`src/rtl/g15_pkg.sv`:
```
// Shared types and constants for the G-15 control gate power-up logic.
// Holds the sequencer state encoding and the per-state output decode.
package g15_pkg;

  typedef enum logic [2:0] {
    IDLE    = 3'd0,
    WARMUP  = 3'd1,
    CLEAR   = 3'd2,
    NT_COPY = 3'd3,
    NO_OP   = 3'd4,
    OP      = 3'd5,
    ATS     = 3'd6,
    RUN     = 3'd7
  } pwr_state_t;

  localparam int DRUM_BITS_PER_REV = 3132;

  typedef struct packed {
    logic clear;
    logic nt;
    logic no_op;
    logic op;
    logic ats;
    logic run;
  } pwr_out_t;

  // A revolution count of zero would never terminate, so it behaves as one.
  function automatic int unsigned eff_revs(input int unsigned n);
    return (n == 32'd0) ? 32'd1 : n;
  endfunction

  function automatic pwr_out_t decode_outputs(input pwr_state_t s);
    pwr_out_t o;
    o = '{clear: 1'b0, nt: 1'b0, no_op: 1'b0, op: 1'b0, ats: 1'b0, run: 1'b0};
    case (s)
      IDLE, WARMUP, CLEAR: o.clear = 1'b1;
      NT_COPY:             o.nt    = 1'b1;
      NO_OP:               o.no_op = 1'b1;
      OP:                  o.op    = 1'b1;
      ATS:                 o.ats   = 1'b1;
      RUN:                 o.run   = 1'b1;
      default:             o.clear = 1'b1;
    endcase
    return o;
  endfunction

endpackage

```
`src/rtl/power_sequencer_rev_counter.sv`:
```
// Drum revolution counter: loads a revolution budget, counts down on each T0,
// and flags the T0 that completes the budget.
module rev_counter #(
  parameter int W = 4
) (
  input  logic         clk,
  input  logic         rst,
  input  logic         load,
  input  logic [W-1:0] load_val,
  input  logic         t0,
  output logic         term
);

  localparam logic [W-1:0] ONE  = W'(1);
  localparam logic [W-1:0] ZERO = W'(0);

  logic [W-1:0] count;

  // Load wins over decrement; an empty counter stays empty so idle T0s are harmless.
  always_ff @(posedge clk or posedge rst) begin
    if (rst) begin
      count <= ZERO;
    end else if (load) begin
      count <= load_val;
    end else if (t0 && (count != ZERO)) begin
      count <= count - ONE;
    end else begin
      count <= count;
    end
  end

  assign term = t0 && (count == ONE);

endmodule

```
`src/rtl/power_sequencer.sv`:
```
// Power-up sequencer for the G-15 control gate: steps clear, number-track copy,
// no-op, op and auto tape start, aligned to drum revolutions.
module power_sequencer
  import g15_pkg::*;
#(
  parameter int unsigned WARMUP_REVS      = 4,
  parameter int unsigned CLEAR_REVS       = 2,
  parameter int unsigned NO_OP_REVS       = 2,
  parameter int unsigned ATS_TIMEOUT_REVS = 64
) (
  input  logic       CLOCK,
  input  logic       rst,
  input  logic       T0,
  input  logic       SW_POWER,
  input  logic       SW_NT_COPY,
  input  logic       SW_ATS,
  input  logic       ATS_DONE,
  output logic       PWR_CLEAR,
  output logic       PWR_NO_CLEAR,
  output logic       PWR_NT,
  output logic       PWR_NO_OP,
  output logic       PWR_OP,
  output logic       PWR_ATS,
  output logic       PWR_RUN,
  output pwr_state_t PWR_STATE
);

  localparam int unsigned WARM_N = eff_revs(WARMUP_REVS);
  localparam int unsigned CLR_N  = eff_revs(CLEAR_REVS);
  localparam int unsigned NOOP_N = eff_revs(NO_OP_REVS);
  localparam int unsigned ATS_N  = eff_revs(ATS_TIMEOUT_REVS);
  localparam int unsigned MAX_A  = (WARM_N > CLR_N) ? WARM_N : CLR_N;
  localparam int unsigned MAX_B  = (NOOP_N > ATS_N) ? NOOP_N : ATS_N;
  localparam int unsigned MAX_N  = (MAX_A > MAX_B) ? MAX_A : MAX_B;
  localparam int RC_W = $clog2(MAX_N) + 1;

  pwr_state_t      state;
  pwr_state_t      next_state;
  logic            load;
  logic [RC_W-1:0] load_val;
  logic            term;
  pwr_out_t        next_out;

  rev_counter #(.W(RC_W)) u_rev_counter (
    .clk      (CLOCK),
    .rst      (rst),
    .load     (load),
    .load_val (load_val),
    .t0       (T0),
    .term     (term)
  );

  // Next-state logic; losing DC power overrides every other transition.
  always_comb begin
    next_state = state;
    if ((state != IDLE) && !SW_POWER) begin
      next_state = IDLE;
    end else begin
      case (state)
        IDLE:    if (SW_POWER) next_state = WARMUP;  else next_state = IDLE;
        WARMUP:  if (term)     next_state = CLEAR;   else next_state = WARMUP;
        CLEAR:   if (term)     next_state = SW_NT_COPY ? NT_COPY : NO_OP;
                 else          next_state = CLEAR;
        NT_COPY: if (term)     next_state = NO_OP;   else next_state = NT_COPY;
        NO_OP:   if (term)     next_state = OP;      else next_state = NO_OP;
        OP:      if (term)     next_state = SW_ATS ? ATS : RUN;
                 else          next_state = OP;
        ATS:     if (ATS_DONE || term) next_state = RUN; else next_state = ATS;
        RUN:     next_state = RUN;
        default: next_state = IDLE;
      endcase
    end
  end

  // Each state entry reloads the counter with that state's revolution budget.
  always_comb begin
    load     = (next_state != state);
    load_val = {RC_W{1'b0}};
    case (next_state)
      WARMUP:      load_val = RC_W'(WARM_N);
      CLEAR:       load_val = RC_W'(CLR_N);
      NT_COPY, OP: load_val = RC_W'(1);
      NO_OP:       load_val = RC_W'(NOOP_N);
      ATS:         load_val = RC_W'(ATS_N);
      default:     load_val = {RC_W{1'b0}};
    endcase
  end

  assign next_out = decode_outputs(next_state);

  // State register with outputs decoded from the next state so they switch on the same edge.
  always_ff @(posedge CLOCK or posedge rst) begin
    if (rst) begin
      state        <= IDLE;
      PWR_CLEAR    <= 1'b1;
      PWR_NO_CLEAR <= 1'b0;
      PWR_NT       <= 1'b0;
      PWR_NO_OP    <= 1'b0;
      PWR_OP       <= 1'b0;
      PWR_ATS      <= 1'b0;
      PWR_RUN      <= 1'b0;
    end else begin
      state        <= next_state;
      PWR_CLEAR    <= next_out.clear;
      PWR_NO_CLEAR <= ~next_out.clear;
      PWR_NT       <= next_out.nt;
      PWR_NO_OP    <= next_out.no_op;
      PWR_OP       <= next_out.op;
      PWR_ATS      <= next_out.ats;
      PWR_RUN      <= next_out.run;
    end
  end

  assign PWR_STATE = state;

endmodule

```
`config.mk`:
```
export PLATFORM = ihp-sg13g2
export DESIGN_NAME = power_sequencer
export DESIGN_NICKNAME = d
export VERILOG_FILES = /design/src/rtl/g15_pkg.sv /design/src/rtl/power_sequencer_rev_counter.sv /design/src/rtl/power_sequencer.sv
export SDC_FILE = /design/constraint.sdc
export NUM_CORES = 1
export LEC_CHECK = 0
export BUFFER_PORTS_ARGS = -buffer_cell sg13g2_buf_2
export CAP_MARGIN = 5
export CORE_AREA = 22 22 85 88
export CTS_BUF_LIST = sg13g2_buf_8 sg13g2_buf_16
export DETAILED_ROUTE_END_ITERATION = 10
export DIE_AREA = 0 0 107 110
export PLACE_DENSITY_LB_ADDON = 0.08
export SYNTH_ARGS = -nofsm -noshare
export SYNTH_HDL_FRONTEND = slang
export SYNTH_HIERARCHICAL = 1
export SYNTH_SLANG_ARGS = --single-unit
export TNS_END_PERCENT = 100
```
`constraint.sdc`:
```
create_clock -name CLOCK -period 2 [get_ports CLOCK]
set_clock_uncertainty 0.15 [all_clocks]
set_input_delay 0.2 -clock CLOCK [delete_from_list [all_inputs] [get_ports CLOCK]]
set_output_delay 0.2 -clock CLOCK [all_outputs]
set_load 0.02 [all_outputs]
```
[After elaboration in Yosys (flattened, before gate mapping)]
Index checks and enable logic that the tools add are counted.
Operators by class
  add/subtract/negate cells: 1
  equality and inequality tests: 16
  muxes and demuxes: 20
  bitwise operators: 1
  reductions and logical operators: 13
Operators by type and width (count)
  7-bit case mux with 4 select lines: 1
  3-bit == test, second input constant: 8
  3-bit case mux with 8 select lines: 1
  7-bit 2-to-1 mux: 2
  3-bit by 2-bit == test with 1-bit output, second input constant: 4
  3-bit 2-to-1 mux: 4
  1-bit 2-to-1 mux: 10
  7-bit by 1-bit == test with 1-bit output, second input constant: 1
  7-bit nonzero test: 1
  7-bit by 1-bit subtractor with 7-bit output, second input constant: 1
  3-bit by 1-bit == test with 1-bit output, second input constant: 2
  3-bit logical NOT: 2
  2-bit 2-to-1 mux: 2
  2-bit OR reduction: 2
  1-bit logical AND: 3
  3-bit != test: 1
  3-bit nonzero test: 1
  3-bit OR reduction: 1
  2-bit nonzero test: 1
  1-bit logical NOT: 1
  1-bit logical OR: 1
  1-bit NOT: 1
Storage, ports and cells
  flip-flop bits (word level): 17
  input bits: 7

[Longest topological paths before layout]
Gate-level depths: netlist (run 1).
  depth in word-level cells: 10
  gate-level depth with buffers: 10

[Hierarchy]
Netlist (run 1), hierarchy kept.
Modules (own cells, without submodules)
  power_sequencer: times used 1, cells an instance 65, area an instance 1054.1 µm²
  rev_counter: times used 1, cells an instance 49, area an instance 743.8 µm²

[Worst setup path before layout (run 1)]
No wires, ideal clock.
  kind: reg2reg
  start: register u_rev_counter.count[3]
  end: register u_rev_counter.count[5]
  setup time: 125 ps
  arrival: 1354 ps
  slack: 371 ps
  cell stages (with the launch flop): 11
  cell sequence: dfrbpq_1 nor4_2 and4_1 buf_8 nor2_1 or2_1 and3_1 a22oi_1 buf_1 a221oi_1 a21oi_1
On the way
  cells in the longest elaborated chain, start to end: 8
  elaborated cells between the ends (all ways): 18
  those cells by class: add/sub: 1; eq/ne: 2; mux: 10; reduce/logical: 5
RTL lines
  from (decl): line power_sequencer_rev_counter.sv:17  | logic [W-1:0] count;
  from (signal assigned): line power_sequencer_rev_counter.sv:24  | count <= load_val;
  from (signal assigned): line power_sequencer_rev_counter.sv:26  | count <= count - ONE;
  from (signal assigned): line power_sequencer_rev_counter.sv:28  | count <= count;
  7-bit by 1-bit == test with 1-bit output *: line power_sequencer_rev_counter.sv:32  | assign term = t0 && (count == ONE);
  1-bit logical AND *: line power_sequencer_rev_counter.sv:32
  net term: line power_sequencer.sv:41  | logic term;
  1-bit logical OR: line power_sequencer.sv:68  | ATS: if (ATS_DONE || term) next_state = RUN; else next_state = ATS;
  1-bit 2-to-1 mux: line power_sequencer.sv:68
  3-bit case mux with 8 select lines *: line power_sequencer.sv:59  | case (state)
  3-bit 2-to-1 mux *: line power_sequencer.sv:56  | if ((state != IDLE) && !SW_POWER) begin
  3-bit != test *: line power_sequencer.sv:77  | load = (next_state != state);
  net load: line power_sequencer.sv:39  | logic load;
  7-bit 2-to-1 mux or 2-bit nonzero test (tied branches)
The timed path passes the listed nets; every way through them passes the cells marked *. The select of a mux whose other input is x is not followed.
A chain may end at the register's enable or synchronous reset.

[Worst setup path in the final report (run 1)]
Same ends and word-level chain as after synthesis.

==> metrics.cfg, run 1 <==
[route]
drt-total-wl_um=2971
routed-wl-metal3_um=1527
ant_nets=0
drc=0
metal2_length_um=1382
dr_wl_metal4_um=60
vias=834
wl_per_cell_um=20.92
drt_iter0_markers=52
drtPass1Iterations=4
via_per_inst=5.873

[final_layout]
drive_above_1_share_pct=19.72
fin_util_pct=50.38
nNetsFinal=148
area_growth_pct=13.22
diodes=0

[clocking]
clkLatencyLatePin_ps=140
cts_tree=done
cts_setup_buffers=0
cts_resized=0
cts-htree-levels=2
postCtsHoldBufs=0
cts.root.buffer_cell=buf_8
cts_buffers=5
cts_buffer_depth=2
clkTransAtPathRegs_ps=30
cts_sinks=17

[critical_path]
crit_required_ps=1860
crit_buf_inv=2
slowest_delay_ps=250
reg2reg_slack_ps=150
cp_cell_sequence=nor4_2 > and4_1 > inv_1 > o21ai_1 > a22oi_1 > a22oi_1 > buf_1 > a221oi_1 > a21oi_1
rr_startpoint=u_rev_counter/count[3]
crit_path_frequent_cell=a22oi_1
path_class=flop to flop
cp.arrival_ps=1700
reg2reg_depth=9
path_max_fanout=8
critPathLaunchType=flop
r2r-end=u_rev_counter/count[5]
crit_slowest_cell=and4_1
cp-end-kind=flop
crit_family=compound AO/OA/AOI/OAI gates

[sta]
worst_pin_slew_ps=247.9
finalCriticalPeriod_ps=1845
rsz0062_at_grt=false
finalHoldViolCount=0
drv_fanout=0
fin_setup_tns_ps=0
timing.slew.headroom_pct=90.11
max_freq_ghz=0.5419
setup_viol=0
fin_crit_sh_pct=92.27
maxSlewViolCount=0

[yosys]
synthTopCellsByArea=dfrbpq_1 (46%), a21oi_1 (5.6%), nor2_1 (5.2%)
synth-seq-cells=17
synth.most_common_cell=dfrbpq_1
syn_inst=114
netlist_area_um2=1798
synth_cell_types=32
yosysWarningCount=4
ys_seq_area_share_pct=46.32
yosys-top-cells-count=dfrbpq_1 (17), inv_1 (14), nor2_1 (13), a21oi_1 (11), o21ai_1 (10)
syn_area_per_cell_um2=15.77
synth_top_area_share_pct=46.32
yosysTopAreaCell=dfrbpq_1
ys.flop_type=dfrbpq_1

[placed_design]
numPortBuffers=16
dp_hpwl_um=2316
gp_congestion=0.4782

[die]
rows=17
fp.coreArea_um2=4041
die_area_um2=11770
initial_core_util_pct=44.50
die_x_um=107
die_h_um=110
tap_cells=0
pin_count=17

[min_path]
worstHoldPathCells=3
hold_end=PWR_RUN
min_from=SW_POWER
worstHoldPathType=input port to flop

[power]
seq_power_share_pct=58.7
p_int_mw=0.7014
p_per_area_nw_per_um2=419.5
vdd_drop_max_uv=2102
p_clk_share_pct=33.2
switching_share_pct=17.85
leakage_nw=133.2
p_comb_share_pct=8.1
switchingPower_mw=0.1524

[global_route]
grt_pass1_wl_um=4752
grt_util_all_layers_pct=3.729
grt-ovfl-total=0
antenna_found_initial=0
grt_pass1_vias=834
grt_start_max_net_pins=9

[job]
drv_cap=0

[status]
outcome=completed

==> power by group through the flow <==
stage | clock network [mW] | logic, mW | registers (mW)
after CTS | 0.289 | 0.0690 | 0.501
final | 0.284 | 0.0692 | 0.501
after global placement | 0 | 0.0681 | 0.503
after floorplan | 0 | 0.0508 | 0.501
after global routing | 0.303 | 0.0771 | 0.503
after detailed placement | 0 | 0.0685 | 0.504
==> final cells by class <==
type / count / area, um^2
fillers: 253 / 2005
flip-flops and latches: 17 / 832.8
multi-input cells: 78 / 782.0
repair buffers: 22 / 188.7
clock buffers: 5 / 117.9
inverters: 14 / 76.20
tie cells: 3 / 21.77
clock inverters: 3 / 16.33
==> cell usage in the layout, fill, tap and decap left out <==
cell type	instances
a21o_1	2
a21oi_1	11
a221oi_1	1
a22oi_1	6
and2_1	1
and3_1	1
and4_1	2
and4_2	1
buf_1	6
buf_2	16
buf_8	5
dfrbpq_1	17
inv_1	17
mux2_1	1
nand2_1	3
nand2_2	1
nand2b_1	5
nand3_1	6
nand3b_1	1
nor2_1	13
nor2_2	1
nor2b_1	2
nor2b_2	1
nor3_1	2
nor4_1	1
nor4_2	2
o21ai_1	10
or2_1	1
or2_2	1
or3_1	1
tielo	3
xnor2_1	1
==> metal layers <==
metal,share of wire (%),track usage [%],vias to the layer above
Metal1,-,-,455
Metal2,47,8.374,365
Metal3,51,6.688,14
Metal4,2.0,0,0
Metal5,0,0,-
==> metrics by stage <==
| stage | cells | hold WS, ps | total power, mW | worst slack (ps) | instance area, um^2 |
|---|---|---|---|---|---|
| CTS | 142 | 94.91 | 0.8583 | 181.9 | 2036 |
| global route | 142 | 115.7 | 0.8827 | 38.41 | 2036 |
| global placement | 134 | 194.4 | 0.5715 | 254.3 | 1901 |
| finish | 142 | 98.27 | 0.8540 | 154.7 | 2036 |
| floorplan | 116 | 147.4 | 0.5516 | 371.0 | 1813 |
| detailed placement | 134 | 192.7 | 0.5727 | 194.5 | 1901 |
==> state kept, by name (all words and copies together), names as in the netlist <==
register / cells
u_rev_counter/count: 7
PWR_STATE: 3
PWR_ATS: 1
PWR_CLEAR: 1
PWR_NO_CLEAR: 1
PWR_NO_OP: 1
PWR_NT: 1
PWR_OP: 1
PWR_RUN: 1
==> worst reg2reg max path, delay by kind of cell, from the launching register on <==
kind            cells  stage delay [ps]
compound gates      5              570
flops               1              220
buf+inv             2              290
simple gates        2              490
==> cells by family (layout without fill, tap and decap cells) <==
kind of cell,after synthesis,in the layout,share of synthesized area [%]
other cells,1,3,0.4037
simple gates,46,46,25.23
buf+inv,18,44,9.789
xor+xnor,1,1,0.8074
flops,17,17,46.32
mux,1,1,1.009
compound gates,30,30,16.44
==> how the worst max path moves through the flow <==
| stage | from | endpoint | slack (ps) | cells after the start |
|---|---|---|---|---|
| floorplan | u_rev_counter/count[3] | u_rev_counter/count[5] | 370 | 10 |
| global placement | u_rev_counter/count[6] | u_rev_counter/count[5] | 250 | 9 |
| detailed placement | u_rev_counter/count[3] | u_rev_counter/count[5] | 190 | 9 |
| CTS | u_rev_counter/count[3] | u_rev_counter/count[5] | 180 | 9 |
| global route | u_rev_counter/count[3] | u_rev_counter/count[5] | 40 | 8 |
| finish | u_rev_counter/count[3] | u_rev_counter/count[5] | 150 | 9 |
No activity file was read; power rests on OpenSTA's default activity.
==> run 2: changes to the inputs <==
--- a/config.mk
+++ b/config.mk
@@ -11,7 +11,7 @@
 export CTS_BUF_LIST = sg13g2_buf_8 sg13g2_buf_16
 export DETAILED_ROUTE_END_ITERATION = 10
 export DIE_AREA = 0 0 107 110
-export PLACE_DENSITY_LB_ADDON = 0.08
+export PLACE_DENSITY = 0.67
 export SYNTH_ARGS = -nofsm -noshare
 export SYNTH_HDL_FRONTEND = slang
 export SYNTH_HIERARCHICAL = 1
==> constraint.sdc (replaced) <==
create_clock -name CLOCK -period 2.2 [get_ports CLOCK]
set_clock_uncertainty 0.15 [all_clocks]
set_input_delay 0.22 -clock CLOCK [delete_from_list [all_inputs] [get_ports CLOCK]]
set_output_delay 0.22 -clock CLOCK [all_outputs]
set_load 0.02 [all_outputs]
==> metrics.cfg, run 2 (synthesis results as in run 1) <==
[clocking]
cts_setup_buffers=0  ; unchanged
cts_resized=0  ; unchanged
cts_sinks=17  ; unchanged
cts_buffer_depth=2  ; unchanged
cts-htree-levels=2  ; unchanged
cts_buffers=5  ; unchanged
postCtsHoldBufs=0  ; unchanged
cts_tree=done  ; unchanged
clkLatencyLatePin_ps=140  ; about the same
clkTransAtPathRegs_ps=30  ; about the same
cts.root.buffer_cell=buf_8  ; unchanged

[final_layout]
multi_input_area_um2=782.0  ; unchanged
drive_above_1_share_pct=19.72  ; unchanged
diodes=0  ; unchanged
nNetsFinal=148  ; unchanged
fin_cells=142  ; unchanged
stdcell_area_um2=2036  ; unchanged
layout_common_cells=dfrbpq_1 (17), inv_1 (17), buf_2 (16)  ; unchanged
fillCellCount=239  ; was 253
regMostFlops=u_rev_counter/count  ; unchanged
seq_area_um2=832.8  ; unchanged
fin_util_pct=50.38  ; unchanged
area_growth_pct=13.22  ; unchanged
largest_register_ffs=7  ; unchanged

[die]
pin_count=17  ; unchanged
initial_core_util_pct=44.50  ; unchanged
die_area_um2=11770  ; unchanged
fp.coreArea_um2=4041  ; unchanged
tap_cells=0  ; unchanged
die_h_um=110  ; unchanged
rows=17  ; unchanged
die_x_um=107  ; unchanged

[route]
drt_iter0_markers=75  ; was 52
wl_per_cell_um=21.73  ; was 20.92 um
vias=859  ; was 834
drc=0  ; unchanged
via_per_inst=6.049  ; was 5.873
drtPass1Iterations=4  ; unchanged
drt-total-wl_um=3086  ; was 2971 um
ant_nets=0  ; unchanged

[sta]
worst_pin_slew_ps=242.6  ; was 247.9 ps
maxSlewViolCount=0  ; unchanged
finalHoldViolCount=0  ; unchanged
finalCriticalPeriod_ps=1824  ; was 1845 ps
rsz0062_at_grt=false  ; unchanged
max_freq_ghz=0.5483  ; was 0.5419 GHz
fin_crit_sh_pct=82.90  ; was 92.27%
drv_fanout=0  ; unchanged
timing.slew.headroom_pct=90.32  ; was 90.11%
setup_viol=0  ; unchanged
fin_setup_tns_ps=0  ; unchanged

[critical_path]
critPathLaunchType=flop  ; unchanged
crit_required_ps=2060  ; was 1860 ps
cp-end-kind=flop  ; unchanged
cp.arrival_ps=1680  ; was 1700 ps
reg2reg_slack_ps=380  ; was 150 ps
path_max_fanout=8  ; unchanged
path_class=flop to flop  ; unchanged

[power]
seq_power_share_pct=58.5  ; was 58.7%
p_clk_share_pct=33.2  ; about the same
p_int_mw=0.6377  ; was 0.7014 mW
p_per_area_nw_per_um2=382.5  ; was 419.5 nW/um^2
p_total_mw=0.7786  ; was 0.8540 mW
leakage_nw=135.2  ; was 133.2 nW
switchingPower_mw=0.1409  ; was 0.1524 mW
vdd_drop_max_uv=2405  ; was 2102 uV
p_comb_share_pct=8.2  ; was 8.1%
switching_share_pct=18.09  ; was 17.85%

[status]
outcome=completed  ; unchanged

[global_route]
antenna_found_initial=0  ; unchanged
grt-ovfl-total=0  ; unchanged
grt_pass1_wl_um=4960  ; was 4752 um
grt_pass1_vias=882  ; was 834
grt_util_all_layers_pct=3.954  ; was 3.729%
grt_start_max_net_pins=9  ; unchanged

[placed_design]
dp_cells=134  ; unchanged
numPortBuffers=16  ; unchanged
place_area_um2=1901  ; unchanged
dp_hpwl_um=2379  ; was 2316 um
gp_congestion=0.4698  ; was 0.4782

[job]
drv_cap=0  ; unchanged

[min_path]
worstHoldPathType=input port to flop  ; unchanged

run 2: cell counts in the layout (fill, tap and decap cells not counted):
Identical to the previous run, type by type.
run 2: critical path: stages (launching register included):
cell and delay (ps):
dfrbpq_1 220, nor4_2 220, and4_1 250, inv_1 80, o21ai_1 100, a22oi_1 80, a22oi_1 220, buf_1 220
a21oi_1 60, a22oi_1 90
run 2: path summary, 6_finish.rpt:
path,from,end,cells past startpoint
worst max-delay path,u_rev_counter/count[3],u_rev_counter/count[3],9
worst min-delay path,SW_POWER,PWR_RUN,3
worst max register to register,u_rev_counter/count[3],u_rev_counter/count[3],9
worst min register to register,u_rev_counter/count[4],u_rev_counter/count[4],2
max in group asynchronous,rst,PWR_NT,3
min in group asynchronous,rst,PWR_ATS,2
run 2: power groups by stage:
stage,clock network (mW),logic [mW],registers (mW)
6_report,0.259,0.0642,0.456
5_1_grt,0.278,0.0711,0.457
4_1_cts,0.264,0.0632,0.456
3_5_place_dp,0,0.0626,0.459
3_3_place_gp,0,0.0617,0.458
2_1_floorplan,0,0.0462,0.455
run 2: cell type report:
type | instances | area share, %
Clock buffer | 5 | 5.793
Clock inverter | 3 | 0.8021
Inverter | 14 | 3.743
Multi-Input combinational cell | 78 | 38.41
Sequential cell | 17 | 40.91
Tie cell | 3 | 1.070
Timing Repair Buffer | 22 | 9.269
run 2: metrics by stage:
step	hold slack [ps]	worst slack [ps]
floorplan	160.0	571.0
global placement	189.9	477.3
detailed placement	196.7	398.8
CTS	124.3	379.2
global route	138.1	255.2
finish	128.4	376.3
run 2: per-layer routing:
metal   wire, um  track usage (%)  vias to the layer above
Metal4        58                0                        2
Metal1         -                -                      458
Metal5         6                0                        -
Metal2      1591            9.804                      384
Metal3      1430            6.369                       15
==> run 3: changes to the inputs <==
--- a/config.mk
+++ b/config.mk
@@ -11,7 +11,7 @@
 export CTS_BUF_LIST = sg13g2_buf_8 sg13g2_buf_16
 export DETAILED_ROUTE_END_ITERATION = 10
 export DIE_AREA = 0 0 107 110
-export PLACE_DENSITY = 0.67
+export PLACE_DENSITY = 0.69
 export SYNTH_ARGS = -nofsm -noshare
 export SYNTH_HDL_FRONTEND = slang
 export SYNTH_HIERARCHICAL = 1
==> constraint.sdc (replaced) <==
create_clock -name CLOCK -period 1.55 [get_ports CLOCK]
set_clock_uncertainty 0.15 [all_clocks]
set_input_delay 0.155 -clock CLOCK [delete_from_list [all_inputs] [get_ports CLOCK]]
set_output_delay 0.155 -clock CLOCK [all_outputs]
set_load 0.02 [all_outputs]
==> metrics.cfg, run 3 (synthesis results as in run 1) <==
[clocking]
clkTransAtPathRegs_ps=30  ; about the same
clkLatencyLatePin_ps=140  ; about the same
cts.root.buffer_cell=buf_8  ; unchanged
cts-htree-levels=2  ; unchanged
cts_tree=done  ; unchanged
cts_buffers=5  ; unchanged
postCtsHoldBufs=0  ; unchanged
cts_sinks=17  ; unchanged
cts_buffer_depth=2  ; unchanged

[final_layout]
diodes=0  ; unchanged
drive_above_1_share_pct=24.68  ; was 19.72%
nNetsFinal=164  ; was 148
area_growth_pct=21.49  ; was 13.22%
fin_cells=158  ; was 142
fin_util_pct=54.06  ; was 50.38%
layout_common_cells=buf_2 (19), buf_1 (18), inv_1 (16)  ; was dfrbpq_1 (17), inv_1 (17), buf_2 (16)
regMostFlops=u_rev_counter/count  ; unchanged
layout_commonest_cell=buf_2
largest_register_ffs=7  ; unchanged

[die]
die_h_um=110  ; unchanged
pin_count=17  ; unchanged
initial_core_util_pct=44.50  ; unchanged
tap_cells=0  ; unchanged
rows=17  ; unchanged
fp.coreArea_um2=4041  ; unchanged
die_area_um2=11770  ; unchanged
die_x_um=107  ; unchanged

[min_path]
hold_end=PWR_NO_OP  ; was PWR_RUN
worstHoldPathType=input port to flop  ; unchanged
worstHoldPathCells=3  ; unchanged
min_from=SW_POWER  ; unchanged

[sta]
setup_viol=1  ; was 0
worst_pin_slew_ps=214.6  ; was 242.6 ps
max_freq_ghz=0.6443  ; was 0.5483 GHz
timing.slew.headroom_pct=91.44  ; was 90.32%
finalCriticalPeriod_ps=1552  ; was 1824 ps
maxSlewViolCount=0  ; unchanged
finalHoldViolCount=0  ; unchanged
setup_ws_ps=-2.044  ; was 376.3 ps
fin_crit_sh_pct=100.1  ; was 82.90%
drv_fanout=0  ; unchanged
rsz0062_at_grt=true  ; was false

[critical_path]
path_max_fanout=5  ; was 8
cp.arrival_ps=1400  ; was 1680 ps
critPathLaunchType=flop  ; unchanged
crit_start=u_rev_counter/count[5]  ; was u_rev_counter/count[3]
rr_startpoint=u_rev_counter/count[5]  ; was u_rev_counter/count[3]
path_class=flop to flop  ; unchanged
r2r-end=u_rev_counter/count[1]  ; was u_rev_counter/count[3]
reg2reg_depth=9  ; unchanged
reg2reg_slack_ps=-2  ; was 380 ps
crit_required_ps=1400  ; was 2060 ps
cp-end-kind=flop  ; unchanged

[route]
drt-total-wl_um=3416  ; was 3086 um
vias=944  ; was 859
ant_nets=0  ; unchanged
drt_iter0_markers=58  ; was 75
drc=0  ; unchanged
wl_per_cell_um=21.62  ; was 21.73 um
drtPass1Iterations=4  ; unchanged
via_per_inst=5.975  ; was 6.049

[global_route]
antenna_found_initial=0  ; unchanged
gr-max-usage-layer=Metal2  ; unchanged
use_metal3_pct=6.561  ; was 6.369%
grt-ovfl-total=0  ; unchanged
grt_pass1_wl_um=5356  ; was 4960 um
gr-usage-metal2_pct=10.74  ; was 9.804%
grt_util_all_layers_pct=4.259  ; was 3.954%
grt_start_max_net_pins=9  ; unchanged
metal4_usage_pct=0.2042  ; was 0%
grt_pass1_vias=904  ; was 882

[power]
vdd_drop_max_uv=2579  ; was 2405 uV
leakage_nw=125.6  ; was 135.2 nW
p_per_area_nw_per_um2=514.3  ; was 382.5 nW/um^2

[status]
outcome=finished with violations  ; was completed
violations=negative setup slack

[placed_design]
dp_cells=146  ; was 134
numPortBuffers=16  ; unchanged
gp_congestion=0.4715  ; was 0.4698
dp_hpwl_um=2530  ; was 2379 um

[job]
drv_cap=0  ; unchanged

-- run 3: cell types whose count changed in the layout (fill, tap and decap cells not counted), moves of 2 or more --
cell | before | now
nor2_2 | 1 | 3
buf_2 | 16 | 19
nor2_1 | 13 | 11
dfrbpq_2 | 0 | 2
buf_1 | 6 | 18
dfrbpq_1 | 17 | 15
-- run 3: timing repair --
item / CTS / global route
setup buffers: 0 / 4
setup endpoints to repair: 3 / 6
resized for setup: 2 / 6
pin swaps: 1 / 6
-- run 3: area by class of cell --
cell class	count	area [um^2]
clock buffers	5	117.9
clock inverters	3	16.33
fillers	237	1856
inverters	14	78.02
multi-input cells	78	796.5
flip-flops and latches	17	836.4
tie cells	3	21.77
repair buffers	38	317.5
-- run 3: where the power goes --
| group | internal [mW] | switching (mW) |
|---|---|---|
| Combinational | 0.0502 | 0.0679 |
| Sequential | 0.625 | 0.0144 |
| Clock | 0.243 | 0.123 |
| Total | 0.918 | 0.205 |
-- run 3: per-layer routing --
layer	vias to the layer above	wire length [um]	share of wire, %
Metal1	489	-	-
Metal2	428	1896	56
Metal3	27	1415	41
Metal4	0	104	3.0
Metal5	-	0	0
-- run 3: critical path: stages, from the launching register on --
cell and delay, ps:
dfrbpq_2 180, nor4_2 150, and4_2 240, nor2_2 40, or2_1 110, and3_1 80
a22oi_1 170, buf_2 150, a21oi_1 40, a22oi_1 90
-- run 3: per-stage QoR --
step	setup slack, ps	cell area (um^2)	hold WS (ps)	power [mW]	TNS, ps
after floorplan	-0.2358	1822	102.4	0.7139	-0.2358
after global placement	43.95	1998	202.7	0.7515	0
after detailed placement	-16.04	1998	204.9	0.7553	-16.04
after CTS	4.149	2136	57.25	1.125	0
after global routing	-99.22	2185	76.98	1.158	-435.9
final	-2.044	2185	74.30	1.124	-2.044
-- run 3: how the worst max path moves through the flow --
stage | endpoint | slack, ps | cells after the start
finish | u_rev_counter/count[1] | -2 | 9
global route | u_rev_counter/count[0] | -100 | 9
CTS | u_rev_counter/count[1] | 4 | 9
detailed placement | u_rev_counter/count[1] | -20 | 8
global placement | u_rev_counter/count[1] | 40 | 9
floorplan | u_rev_counter/count[5] | -0.2 | 10
